$ cat src/rtl/spi_slave_if.sv
// SPI pin group plus the byte-wide fabric handshake of the SPI responder.
// The slave modport is the responder's view; master is the bus/fabric driver's view.
interface spi_slave_if;
  logic       sclk;
  logic       ss_n;
  logic       mosi;
  logic       miso;
  logic       miso_tri;
  logic       read;
  logic [7:0] tx_data;
  logic       valid;
  logic [7:0] rx_data;
  logic       busy;

  modport slave (
    input  sclk, ss_n, mosi, tx_data,
    output miso, miso_tri, read, valid, rx_data, busy
  );

  modport master (
    output sclk, ss_n, mosi, tx_data,
    input  miso, miso_tri, read, valid, rx_data, busy
  );
endinterface

$ cat src/rtl/spi_slave.sv
// Oversampled full-duplex LSB-first SPI responder, 8-bit frames, all logic in the clk domain.
// Pin-to-event 2-3 clk; valid/read pulse one clk after the 8th sample; no backpressure, consumer must keep up.
module spi_slave #(
  parameter bit CPOL = 1'b0,
  parameter bit CPHA = 1'b0
) (
  input logic        clk,
  input logic        rst,
  spi_slave_if.slave bus
);

  typedef enum logic [1:0] {IDLE, LOAD, CAP, XFER} state_t;

  state_t     state_q, state_d;
  logic [2:0] sclk_q, ss_q, mosi_q;
  logic [2:0] bit_cnt_q, bit_cnt_d;
  logic [7:0] rx_shift_q, rx_shift_d;
  logic [7:0] tx_shift_q, tx_shift_d;
  logic [7:0] tx_buf_q, tx_buf_d;
  logic [7:0] rx_data_q, rx_data_d;
  logic       done_q, done_d;
  logic       valid_q, valid_d;
  logic       read_q, read_d;
  logic       cap_q, cap_d;

  logic sclk_edge, lead_ev, trail_ev, sample_ev, shift_ev;
  logic ss_fall, ss_rise;

  always_ff @(posedge clk) begin
    if (rst) begin
      sclk_q <= {3{CPOL}};
      ss_q   <= 3'b111;
      mosi_q <= 3'b000;
    end else begin
      sclk_q <= {sclk_q[1:0], bus.sclk};
      ss_q   <= {ss_q[1:0], bus.ss_n};
      mosi_q <= {mosi_q[1:0], bus.mosi};
    end
  end

  assign sclk_edge = sclk_q[1] ^ sclk_q[2];
  assign lead_ev   = sclk_edge && (sclk_q[1] != CPOL);
  assign trail_ev  = sclk_edge && (sclk_q[1] == CPOL);
  assign sample_ev = CPHA ? trail_ev : lead_ev;
  assign shift_ev  = CPHA ? lead_ev : trail_ev;
  assign ss_fall   = ss_q[2] & ~ss_q[1];
  assign ss_rise   = ~ss_q[2] & ss_q[1];

  always_ff @(posedge clk) begin
    if (rst) begin
      state_q    <= IDLE;
      bit_cnt_q  <= '0;
      rx_shift_q <= '0;
      tx_shift_q <= '0;
      tx_buf_q   <= '0;
      rx_data_q  <= '0;
      done_q     <= 1'b0;
      valid_q    <= 1'b0;
      read_q     <= 1'b0;
      cap_q      <= 1'b0;
    end else begin
      state_q    <= state_d;
      bit_cnt_q  <= bit_cnt_d;
      rx_shift_q <= rx_shift_d;
      tx_shift_q <= tx_shift_d;
      tx_buf_q   <= tx_buf_d;
      rx_data_q  <= rx_data_d;
      done_q     <= done_d;
      valid_q    <= valid_d;
      read_q     <= read_d;
      cap_q      <= cap_d;
    end
  end

  always_comb begin
    state_d    = state_q;
    bit_cnt_d  = bit_cnt_q;
    rx_shift_d = rx_shift_q;
    tx_shift_d = tx_shift_q;
    tx_buf_d   = cap_q ? bus.tx_data : tx_buf_q;
    rx_data_d  = rx_data_q;
    done_d     = 1'b0;
    valid_d    = done_q;
    read_d     = done_q;
    cap_d      = read_q;

    unique case (state_q)
      IDLE: begin
        if (ss_fall) begin
          state_d = LOAD;
          read_d  = 1'b1;
        end
      end
      LOAD: state_d = CAP;
      CAP: begin
        state_d = XFER;
        if (!CPHA) tx_shift_d = bus.tx_data;
      end
      XFER: begin
        // mosi stage 3 is one clk older than the detected edge, well inside the master's setup window
        if (sample_ev) begin
          rx_shift_d = {mosi_q[2], rx_shift_q[7:1]};
          bit_cnt_d  = bit_cnt_q + 3'd1;
          if (bit_cnt_q == 3'd7) begin
            rx_data_d = rx_shift_d;
            done_d    = 1'b1;
          end
        end
        // bit_cnt==0 on a shift edge marks a byte boundary in both phases
        if (shift_ev) begin
          tx_shift_d = (bit_cnt_q == 3'd0) ? tx_buf_q : {1'b0, tx_shift_q[7:1]};
        end
      end
      default: state_d = IDLE;
    endcase

    if (ss_rise) begin
      state_d    = IDLE;
      bit_cnt_d  = '0;
      rx_shift_d = '0;
      done_d     = 1'b0;
    end
  end

  assign bus.miso     = tx_shift_q[0];
  assign bus.miso_tri = ss_q[1];
  assign bus.busy     = ~ss_q[1];
  assign bus.read     = read_q;
  assign bus.valid    = valid_q;
  assign bus.rx_data  = rx_data_q;

endmodule

$ cat src/flat_wrapper.sv
// flat-port wrapper written by rule: the top's interface ports become plain ports
module spi_slave_flat 
#(
  parameter bit CPOL = 1'b0,
  parameter bit CPHA = 1'b0
)
  (clk, rst, bus_sclk, bus_ss_n, bus_mosi, bus_tx_data, bus_miso, bus_miso_tri, bus_read, bus_valid, bus_rx_data, bus_busy);
  spi_slave_if bus_i ();
  input logic clk;
  input logic rst;
  input wire logic [$bits(bus_i.sclk)-1:0] bus_sclk;
  input wire logic [$bits(bus_i.ss_n)-1:0] bus_ss_n;
  input wire logic [$bits(bus_i.mosi)-1:0] bus_mosi;
  input wire logic [$bits(bus_i.tx_data)-1:0] bus_tx_data;
  output wire logic [$bits(bus_i.miso)-1:0] bus_miso;
  output wire logic [$bits(bus_i.miso_tri)-1:0] bus_miso_tri;
  output wire logic [$bits(bus_i.read)-1:0] bus_read;
  output wire logic [$bits(bus_i.valid)-1:0] bus_valid;
  output wire logic [$bits(bus_i.rx_data)-1:0] bus_rx_data;
  output wire logic [$bits(bus_i.busy)-1:0] bus_busy;
  assign bus_i.sclk = bus_sclk;
  assign bus_i.ss_n = bus_ss_n;
  assign bus_i.mosi = bus_mosi;
  assign bus_i.tx_data = bus_tx_data;
  assign bus_miso = bus_i.miso;
  assign bus_miso_tri = bus_i.miso_tri;
  assign bus_read = bus_i.read;
  assign bus_valid = bus_i.valid;
  assign bus_rx_data = bus_i.rx_data;
  assign bus_busy = bus_i.busy;
  spi_slave #(.CPOL(CPOL), .CPHA(CPHA)) u_core (.clk(clk), .rst(rst), .bus(bus_i));
endmodule
$ cat config.mk
export PLATFORM = ihp-sg13g2
export DESIGN_NAME = spi_slave_flat
export DESIGN_NICKNAME = d
export VERILOG_FILES = /design/src/rtl/spi_slave_if.sv /design/src/rtl/spi_slave.sv /design/src/flat_wrapper.sv
export SDC_FILE = /design/constraint.sdc
export NUM_CORES = 1
export LEC_CHECK = 0
export BUFFER_PORTS_ARGS = -buffer_cell sg13g2_buf_2
export CORE_ASPECT_RATIO = 1.1
export CORE_MARGIN = 20
export CORE_UTILIZATION = 40
export DETAILED_ROUTE_END_ITERATION = 10
export PLACE_DENSITY_LB_ADDON = 0.2
export REMOVE_ABC_BUFFERS = 1
export SETUP_SLACK_MARGIN = 0.4
export SYNTH_ARGS = -nofsm -noshare
export SYNTH_HDL_FRONTEND = slang
export SYNTH_SLANG_ARGS = --single-unit
$ cat constraint.sdc
create_clock -name clk -period 3 [get_ports clk]
set_clock_uncertainty 0.15 [all_clocks]
set_input_delay 0.45 -clock clk [delete_from_list [all_inputs] [get_ports clk]]
set_output_delay 0.45 -clock clk [all_outputs]
set_load 0.005 [all_outputs]
$ cat ihp-sg13g2_excerpts/config.mk
# Excerpt of ihp-sg13g2/config.mk
# A value set with ?= is a default, which the design's own settings replace.
export DONT_USE_CELLS += \
sg13g2_lgcp_1 \
sg13g2_sighold \
sg13g2_slgcp_1 \
sg13g2_dfrbp_2
export CORE_MARGIN ?= 17.5
export PLACE_DENSITY ?= 0.65
export MIN_ROUTING_LAYER    ?= Metal2
export MAX_ROUTING_LAYER    ?= Metal5
$ cat ihp-sg13g2_excerpts/tech.lef
# Excerpt of ihp-sg13g2/lef/sg13g2_tech.lef
LAYER Metal1
  TYPE ROUTING ;
  DIRECTION HORIZONTAL ;
  PITCH 0.42 ;
  WIDTH 0.16 ;
END Metal1
LAYER Metal2
  TYPE ROUTING ;
  DIRECTION VERTICAL ;
  PITCH 0.48 ;
  WIDTH 0.20 ;
END Metal2
LAYER Metal3
  TYPE ROUTING ;
  DIRECTION HORIZONTAL ;
  PITCH 0.42 ;
  WIDTH 0.20 ;
END Metal3
LAYER Metal4
  TYPE ROUTING ;
  DIRECTION VERTICAL ;
  PITCH 0.48 ;
  WIDTH 0.20 ;
END Metal4
LAYER Metal5
  TYPE ROUTING ;
  DIRECTION HORIZONTAL ;
  PITCH 0.42 ;
  WIDTH 0.20 ;
END Metal5
# Excerpt of ihp-sg13g2/lef/sg13g2_stdcell.lef
SITE CoreSite
  CLASS CORE ;
  SIZE 0.48 BY 3.78 ;
END CoreSite
$ cat ihp-sg13g2_excerpts/setRC.tcl
# Excerpt of ihp-sg13g2/setRC.tcl
# Resistance in kohm and capacitance in pF, per um of wire. Final timing uses extracted values instead.
set_layer_rc -layer Metal2 -resistance 2.53519E-03 -capacitance 1.69121E-04
set_layer_rc -layer Metal3 -resistance 1.54329E-03 -capacitance 1.82832E-04
set_layer_rc -layer Metal4 -resistance 6.31424E-04 -capacitance 1.66454E-04
set_layer_rc -layer Metal5 -resistance 6.84051E-04 -capacitance 8.57431E-05
set_wire_rc -signal -resistance 2.07259E-03 -capacitance 1.73072E-04
set_wire_rc -clock -resistance 2.48603E-03 -capacitance 1.44812E-04
$ cat ihp-sg13g2_excerpts/cells.lib
/* Parts of the Liberty data used for synthesis and timing (excerpt, values as in the source). It
   holds, for a selection of cell families, the type with the most total area after synthesis. Some
   cells of the worst setup path after synthesis are included. Some of that path's arcs have their
   delay table, with only the index points near the path's slews and loads. Of an arc's conditions,
   only those that set its delay on the path are kept. Everything else is left out. */
/* ihp-sg13g2/lib/sg13g2_stdcell_typ_1p20V_25C.lib */
library (sg13g2_stdcell_typ_1p20V_25C) {
  delay_model : table_lookup;
  capacitive_load_unit (1,pf);
  leakage_power_unit : "1pW";
  time_unit : "1ns";
  voltage_unit : "1V";
  nom_temperature : 25;
  nom_voltage : 1.2;
  operating_conditions (sg13g2_stdcell_typ_1p20V_25C) {
    process : 1;
    temperature : 25;
    voltage : 1.2;
  }
  lu_table_template (TIMING_DELAY_7x7ds1) {
    variable_1 : input_net_transition;
    variable_2 : total_output_net_capacitance;
  }
  cell (sg13g2_a21oi_1) {
    area : 9.072;
    cell_leakage_power : 114.477;
    pin (Y) {
      direction : "output";
      function : "!((A1*A2)+B1)";
      max_capacitance : 0.3;
    }
    pin (A1) {
      direction : "input";
      capacitance : 0.00301392;
    }
    pin (A2) {
      direction : "input";
      capacitance : 0.00304949;
    }
    pin (B1) {
      direction : "input";
      capacitance : 0.00287829;
    }
  }
  cell (sg13g2_a221oi_1) {
    area : 14.5152;
    pin (Y) {
      direction : "output";
      function : "!((A1*A2)+(B1*B2)+C1)";
      max_capacitance : 0.3;
      timing () {
        related_pin : "A2";
        timing_sense : negative_unate;
        timing_type : combinational;
        when : "(A1 * B1 * !B2 * !C1)";
        cell_rise (TIMING_DELAY_7x7ds1) {
          index_1 ("0.0186, 0.0966, 0.174");
          index_2 ("0.001, 0.0234");
          values ( \
            "0.118621, 0.318279", \
            "0.148888, 0.349803", \
            "0.16945, 0.373222" \
          );
        }
      }
    }
    pin (A1) {
      direction : "input";
      capacitance : 0.00296655;
    }
    pin (A2) {
      direction : "input";
      capacitance : 0.00300247;
    }
    pin (B1) {
      direction : "input";
      capacitance : 0.00292453;
    }
    pin (B2) {
      direction : "input";
      capacitance : 0.00302059;
    }
    pin (C1) {
      direction : "input";
      capacitance : 0.0028559;
    }
  }
  cell (sg13g2_dfrbpq_1) {
    area : 48.9888;
    cell_leakage_power : 510.516;
    pin (Q) {
      direction : "output";
      function : "IQ";
      max_capacitance : 0.3;
      timing () {
        related_pin : "CLK";
        timing_sense : non_unate;
        timing_type : rising_edge;
        cell_fall (TIMING_DELAY_7x7ds1) {
          index_1 ("0.0186, 0.0966");
          index_2 ("0.001, 0.0234");
          values ( \
            "0.154285, 0.209118", \
            "0.191894, 0.246853" \
          );
        }
      }
    }
    pin (CLK) {
      direction : "input";
      capacitance : 0.00276968;
    }
    pin (D) {
      direction : "input";
      capacitance : 0.00141962;
    }
    pin (RESET_B) {
      direction : "input";
      capacitance : 0.00508666;
    }
    ff (IQ,IQN) {
      clear : "RESET_B'";
      clocked_on : "CLK";
      next_state : "D";
    }
  }
  cell (sg13g2_mux2_1) {
    area : 18.144;
    pin (X) {
      direction : "output";
      function : "(!S*A0)+(S*A1)";
      max_capacitance : 0.3;
      timing () {
        related_pin : "S";
        timing_sense : negative_unate;
        timing_type : combinational;
        when : "(A0 * !A1)";
        cell_fall (TIMING_DELAY_7x7ds1) {
          index_1 ("0.174, 0.3294");
          index_2 ("0.001, 0.0234");
          values ( \
            "0.193266, 0.259153", \
            "0.223782, 0.289763" \
          );
        }
      }
    }
    pin (A0) {
      direction : "input";
      capacitance : 0.00278055;
    }
    pin (A1) {
      direction : "input";
      capacitance : 0.00288461;
    }
    pin (S) {
      direction : "input";
      capacitance : 0.00505031;
    }
  }
  cell (sg13g2_nand2_1) {
    area : 7.2576;
    cell_leakage_power : 81.2456;
    pin (Y) {
      direction : "output";
      function : "!(A*B)";
      max_capacitance : 0.3;
    }
    pin (A) {
      direction : "input";
      capacitance : 0.00288593;
    }
    pin (B) {
      direction : "input";
      capacitance : 0.00297812;
    }
  }
  cell (sg13g2_nor2b_1) {
    area : 9.072;
    cell_leakage_power : 130.258;
    pin (Y) {
      direction : "output";
      function : "!(A+!B_N)";
      max_capacitance : 0.3;
    }
    pin (A) {
      direction : "input";
      capacitance : 0.00292348;
    }
    pin (B_N) {
      direction : "input";
      capacitance : 0.00226593;
    }
  }
  cell (sg13g2_nor3_2) {
    area : 16.3296;
    pin (Y) {
      direction : "output";
      function : "!(A+B+C)";
      max_capacitance : 0.6;
      timing () {
        related_pin : "A";
        timing_sense : negative_unate;
        timing_type : combinational;
        cell_rise (TIMING_DELAY_7x7ds1) {
          index_1 ("0.0186, 0.0966");
          index_2 ("0.001, 0.0468");
          values ( \
            "0.0698204, 0.274513", \
            "0.0948904, 0.301871" \
          );
        }
      }
      timing () {
        related_pin : "B";
        timing_sense : negative_unate;
        timing_type : combinational;
        cell_fall (TIMING_DELAY_7x7ds1) {
          index_1 ("0.0966, 0.174");
          index_2 ("0.001, 0.0468");
          values ( \
            "0.0530125, 0.125909", \
            "0.0680966, 0.161696" \
          );
        }
      }
    }
    pin (A) {
      direction : "input";
      capacitance : 0.00575969;
    }
    pin (B) {
      direction : "input";
      capacitance : 0.0057518;
    }
    pin (C) {
      direction : "input";
      capacitance : 0.00557185;
    }
  }
}
; ---- The excerpt's cells in the synthesized netlist
[synth_cells_by_type]
columns = lib_cell, n, area_um2
row1 = dfrbpq_1, 49, 2400.5
row2 = nand2_1, 40, 290.3
row3 = a21oi_1, 27, 244.9
row4 = nor2b_1, 16, 145.2
row5 = mux2_1, 7, 127.0
row6 = a221oi_1, 8, 116.1
row7 = nor3_2, 5, 81.6
row8 = types not in the excerpt (19), 62, 587.9
row9 = all cells, 214, 3993.5

; ---- Slew, load and delay along the worst setup path after synthesis
; No wires, ideal clock.
[synth_path_start]
path_kind = register -> register
launch_clock_arrival_ns = 0.0000
[synth_arcs]
columns = lib_cell, arc, edge_in_out, input_slew_ns, fanout, load_cap_pF, cell_delay_ns
row1 = dfrbpq_1, CLK to Q, rise to fall, 0.0000, 4, 0.0168, 0.1840
row2 = nor3_2, A to Y, fall to rise, 0.0598, 8, 0.0387, 0.2524
row3 = mux2_1, S to X, rise to fall, 0.2735, 1, 0.0030, 0.2186
row4 = a221oi_1, A2 to Y, fall to rise, 0.0353, 1, 0.0058, 0.1675
row5 = nor3_2, B to Y, rise to fall, 0.1432, 1, 0.0014, 0.0629
[synth_path_end]
arrival_time_ns = 0.8853
required_ns = 2.7236
slack_ns = 1.8384

==> impl_metrics.json <==
{
  "status": "complete, no violations",
  "track_usage_pct": 4.530,
  "grt_util_metal3_pct": 6.987,
  "grt_setup_unrepaired": "false",
  "netlist_instances": 214,
  "vias_per_cell": 5.069,
  "metal2_usage_pct": 11.60,
  "syn_avg_cell_area_sq_um": 18.66,
  "netlist_top_cells_area": "dfrbpq_1 (60%), nand2_1 (7.3%), a21oi_1 (6.1%)",
  "area_growth_pct": 17.58,
  "die_x_microns": 135.3,
  "drc": 0,
  "ant_nets": 0,
  "placedInstanceArea_sq_um": 4527,
  "fin_tns_setup_ps": 0,
  "grt_overflow": 0,
  "finalPower_w": 0.001207,
  "slew_violations": 0,
  "dp_slack_ps": 1661,
  "maxCapViolCount": 0,
  "cts_buffer_depth": 2,
  "critPathLaunchType": "register",
  "rows": 27,
  "nWellTaps": 0,
  "drt_iter0_markers": 66,
  "drv_fanout": 0,
  "finalHoldViolations": 0,
  "dieArea_sq_um": 19590,
  "crit_path_end_kind": "register",
  "cts_root_buffer": "buf_4",
  "ios": 26,
  "cts.sink_count": 49,
  "grt_pass1_vias": 1631,
  "core-area_sq_um": 9700,
  "yosysUniqueCellTypes": 26,
  "netlist.area_leader.share_pct": 60.11,
  "layout_setup_ws_ps": 1653,
  "firstDrtPassIters": 4,
  "top_usage_layer": "Metal2",
  "fin_crit_ps": 1347,
  "synth_ff_type": "dfrbpq_1",
  "gp_congestion": 0.4813,
  "ir_drop_mv": 2.077,
  "worstSetupPathType": "reg -> reg",
  "min_path_type": "reg -> reg",
  "seq_area_frac_synth_pct": 60.11,
  "required_ps": 2970,
  "die_h_microns": 144.8,
  "leakage_nw": 326.4,
  "critPathMaxFanout": 8,
  "cts_hold_buf": 0,
  "power.density_nw_per_um2": 257.0,
  "ys_warn_count": 1,
  "place_hpwl_microns": 4424,
  "grt_pass1_wl_microns": 9864,
  "insertion_delay_ps": 230,
  "max_freq_mhz": 742.6,
  "grt_use_metal4_pct": 0,
  "cts_max_level": 3,
  "wl_per_cell_microns": 19.70,
  "initial_core_util_pct": 41.17,
  "antenna_found_initial": 0,
  "synth_top_area_cell": "dfrbpq_1",
  "finalNetCount": 312,
  "drive_gt1_share_pct": 13.49,
  "cts_buffers": 9,
  "ys_ff_latch": 49,
  "setup_violations": 0,
  "cts-resized-gates": 0,
  "crit_arrival_ps": 1310,
  "cts_setup_buffers": 0,
  "wl_microns": 5989,
  "post-synth-top-count-cell": "dfrbpq_1",
  "netlist_top_cells_count": "dfrbpq_1 (49), nand2_1 (40), a21oi_1 (27)",
  "diodes": 0,
  "path_clk_slew_ps": 50,
  "tightestPinTransition_ps": 407.0,
  "slew_headroom_pct": 83.77,
  "grt_max_degree": 9,
  "cts_tree": "built",
  "synthesis.area_sq_um": 3993,
  "fill_cells": 584,
  "num_vias": 1541,
  "port_buffers": 25,
  "fin_area_sq_um": 4696,
  "min_period_over_period_pct": 44.89
}
-- where the power goes --
part,internal [W],switching (W)
Clock,0.000117,0.000143
Sequential,0.000894,0.00000442
Combinational,0.0000190,0.0000289
-- kinds of logic (layout without fill, tap and decap cells) --
logic type / count (synthesis) / in the layout / share of synthesized area (%)
XOR/XNOR: 3 / 3 / 1.090
other: 1 / 49 / 0.1817
buffers and inverters: 17 / 59 / 4.089
multiplexers: 7 / 7 / 3.180
flip-flops: 49 / 49 / 60.11
AND/OR/NAND/NOR: 100 / 100 / 21.85
AO/OA/AOI/OAI: 37 / 37 / 9.496
-- routing by layer --
metal / vias to the layer above / wire [microns]
Metal4: 0 / 16
Metal1: 878 / -
Metal3: 8 / 2566
Metal2: 655 / 3406
Metal5: - / 0
-- final cells by class --
class                           count  area, sq um  share of cell area (%)
Clock buffer                        9        130.6                   2.782
Multi-Input combinational cell    147         1422                   30.29
Tie cell                           49        355.6                   7.573
Sequential cell                    49         2400                   51.12
Inverter                            5        27.22                  0.5796
Clock inverter                      7        38.10                  0.8114
Timing Repair Buffer               38        321.1                   6.839
-- metrics by stage --
stage / utilization [%] / std cells / hold WS (ps)
after global routing: 48.41 / 304 / 127.0
final: 48.41 / 304 / 112.1
after floorplan: - / 250 / 93.16
after detailed placement: 46.67 / 288 / 99.46
after global placement: 46.67 / 288 / 98.78
after CTS: 48.41 / 304 / 111.3
-- registers in the layout (all words and copies together) (netlist names) --
name                count
u_core.bit_cnt_q        3
u_core.bus.read         1
u_core.bus.rx_data      8
u_core.bus.valid        1
u_core.cap_q            1
u_core.done_q           1
u_core.mosi_q           3
u_core.rx_shift_q       7
u_core.sclk_q           3
u_core.ss_q             3
u_core.state_q          2
u_core.tx_buf_q         8
u_core.tx_shift_q       8
-- critical path, stage by stage, from the launching register on --
cell      delay [ps]
dfrbpq_1         210
nor3_2           350
mux2_1           240
a221oi_1         200
nor3_2            70
-- worst paths after layout --
| kind | start | end | slack [ps] | cells past startpoint |
|---|---|---|---|---|
| setup / recovery | u_core.bit_cnt_q[0] | u_core.tx_shift_q[3] | 1650 | 4 |
| hold / removal | u_core.sclk_q[0] | u_core.sclk_q[1] | 110 | 1 |
| setup reg to reg | u_core.bit_cnt_q[0] | u_core.tx_shift_q[3] | 1650 | 4 |
| hold reg to reg | u_core.sclk_q[0] | u_core.sclk_q[1] | 110 | 1 |
-- cells in the final DEF, fill, tap and decap left out --
master	synthesis	layout
mux2_1	7	7
nor2b_2	1	1
nand4_1	1	1
nor3_1	4	4
buf_4	1	9
xor2_1	2	2
or2_1	10	10
a21oi_1	27	27
buf_1	8	13
xnor2_1	1	1
nand3_1	2	2
o21ai_1	2	2
inv_1	5	12
nor2_1	6	6
nor3_2	5	5
a221oi_1	8	8
nor2b_1	16	16
nand2_2	1	1
and2_1	4	4
buf_2	2	25
dfrbpq_1	49	49
tiehi	1	49
and4_1	1	1
nand2b_1	9	9
nand2_1	40	40
Power figures use the tool's default switching activity.
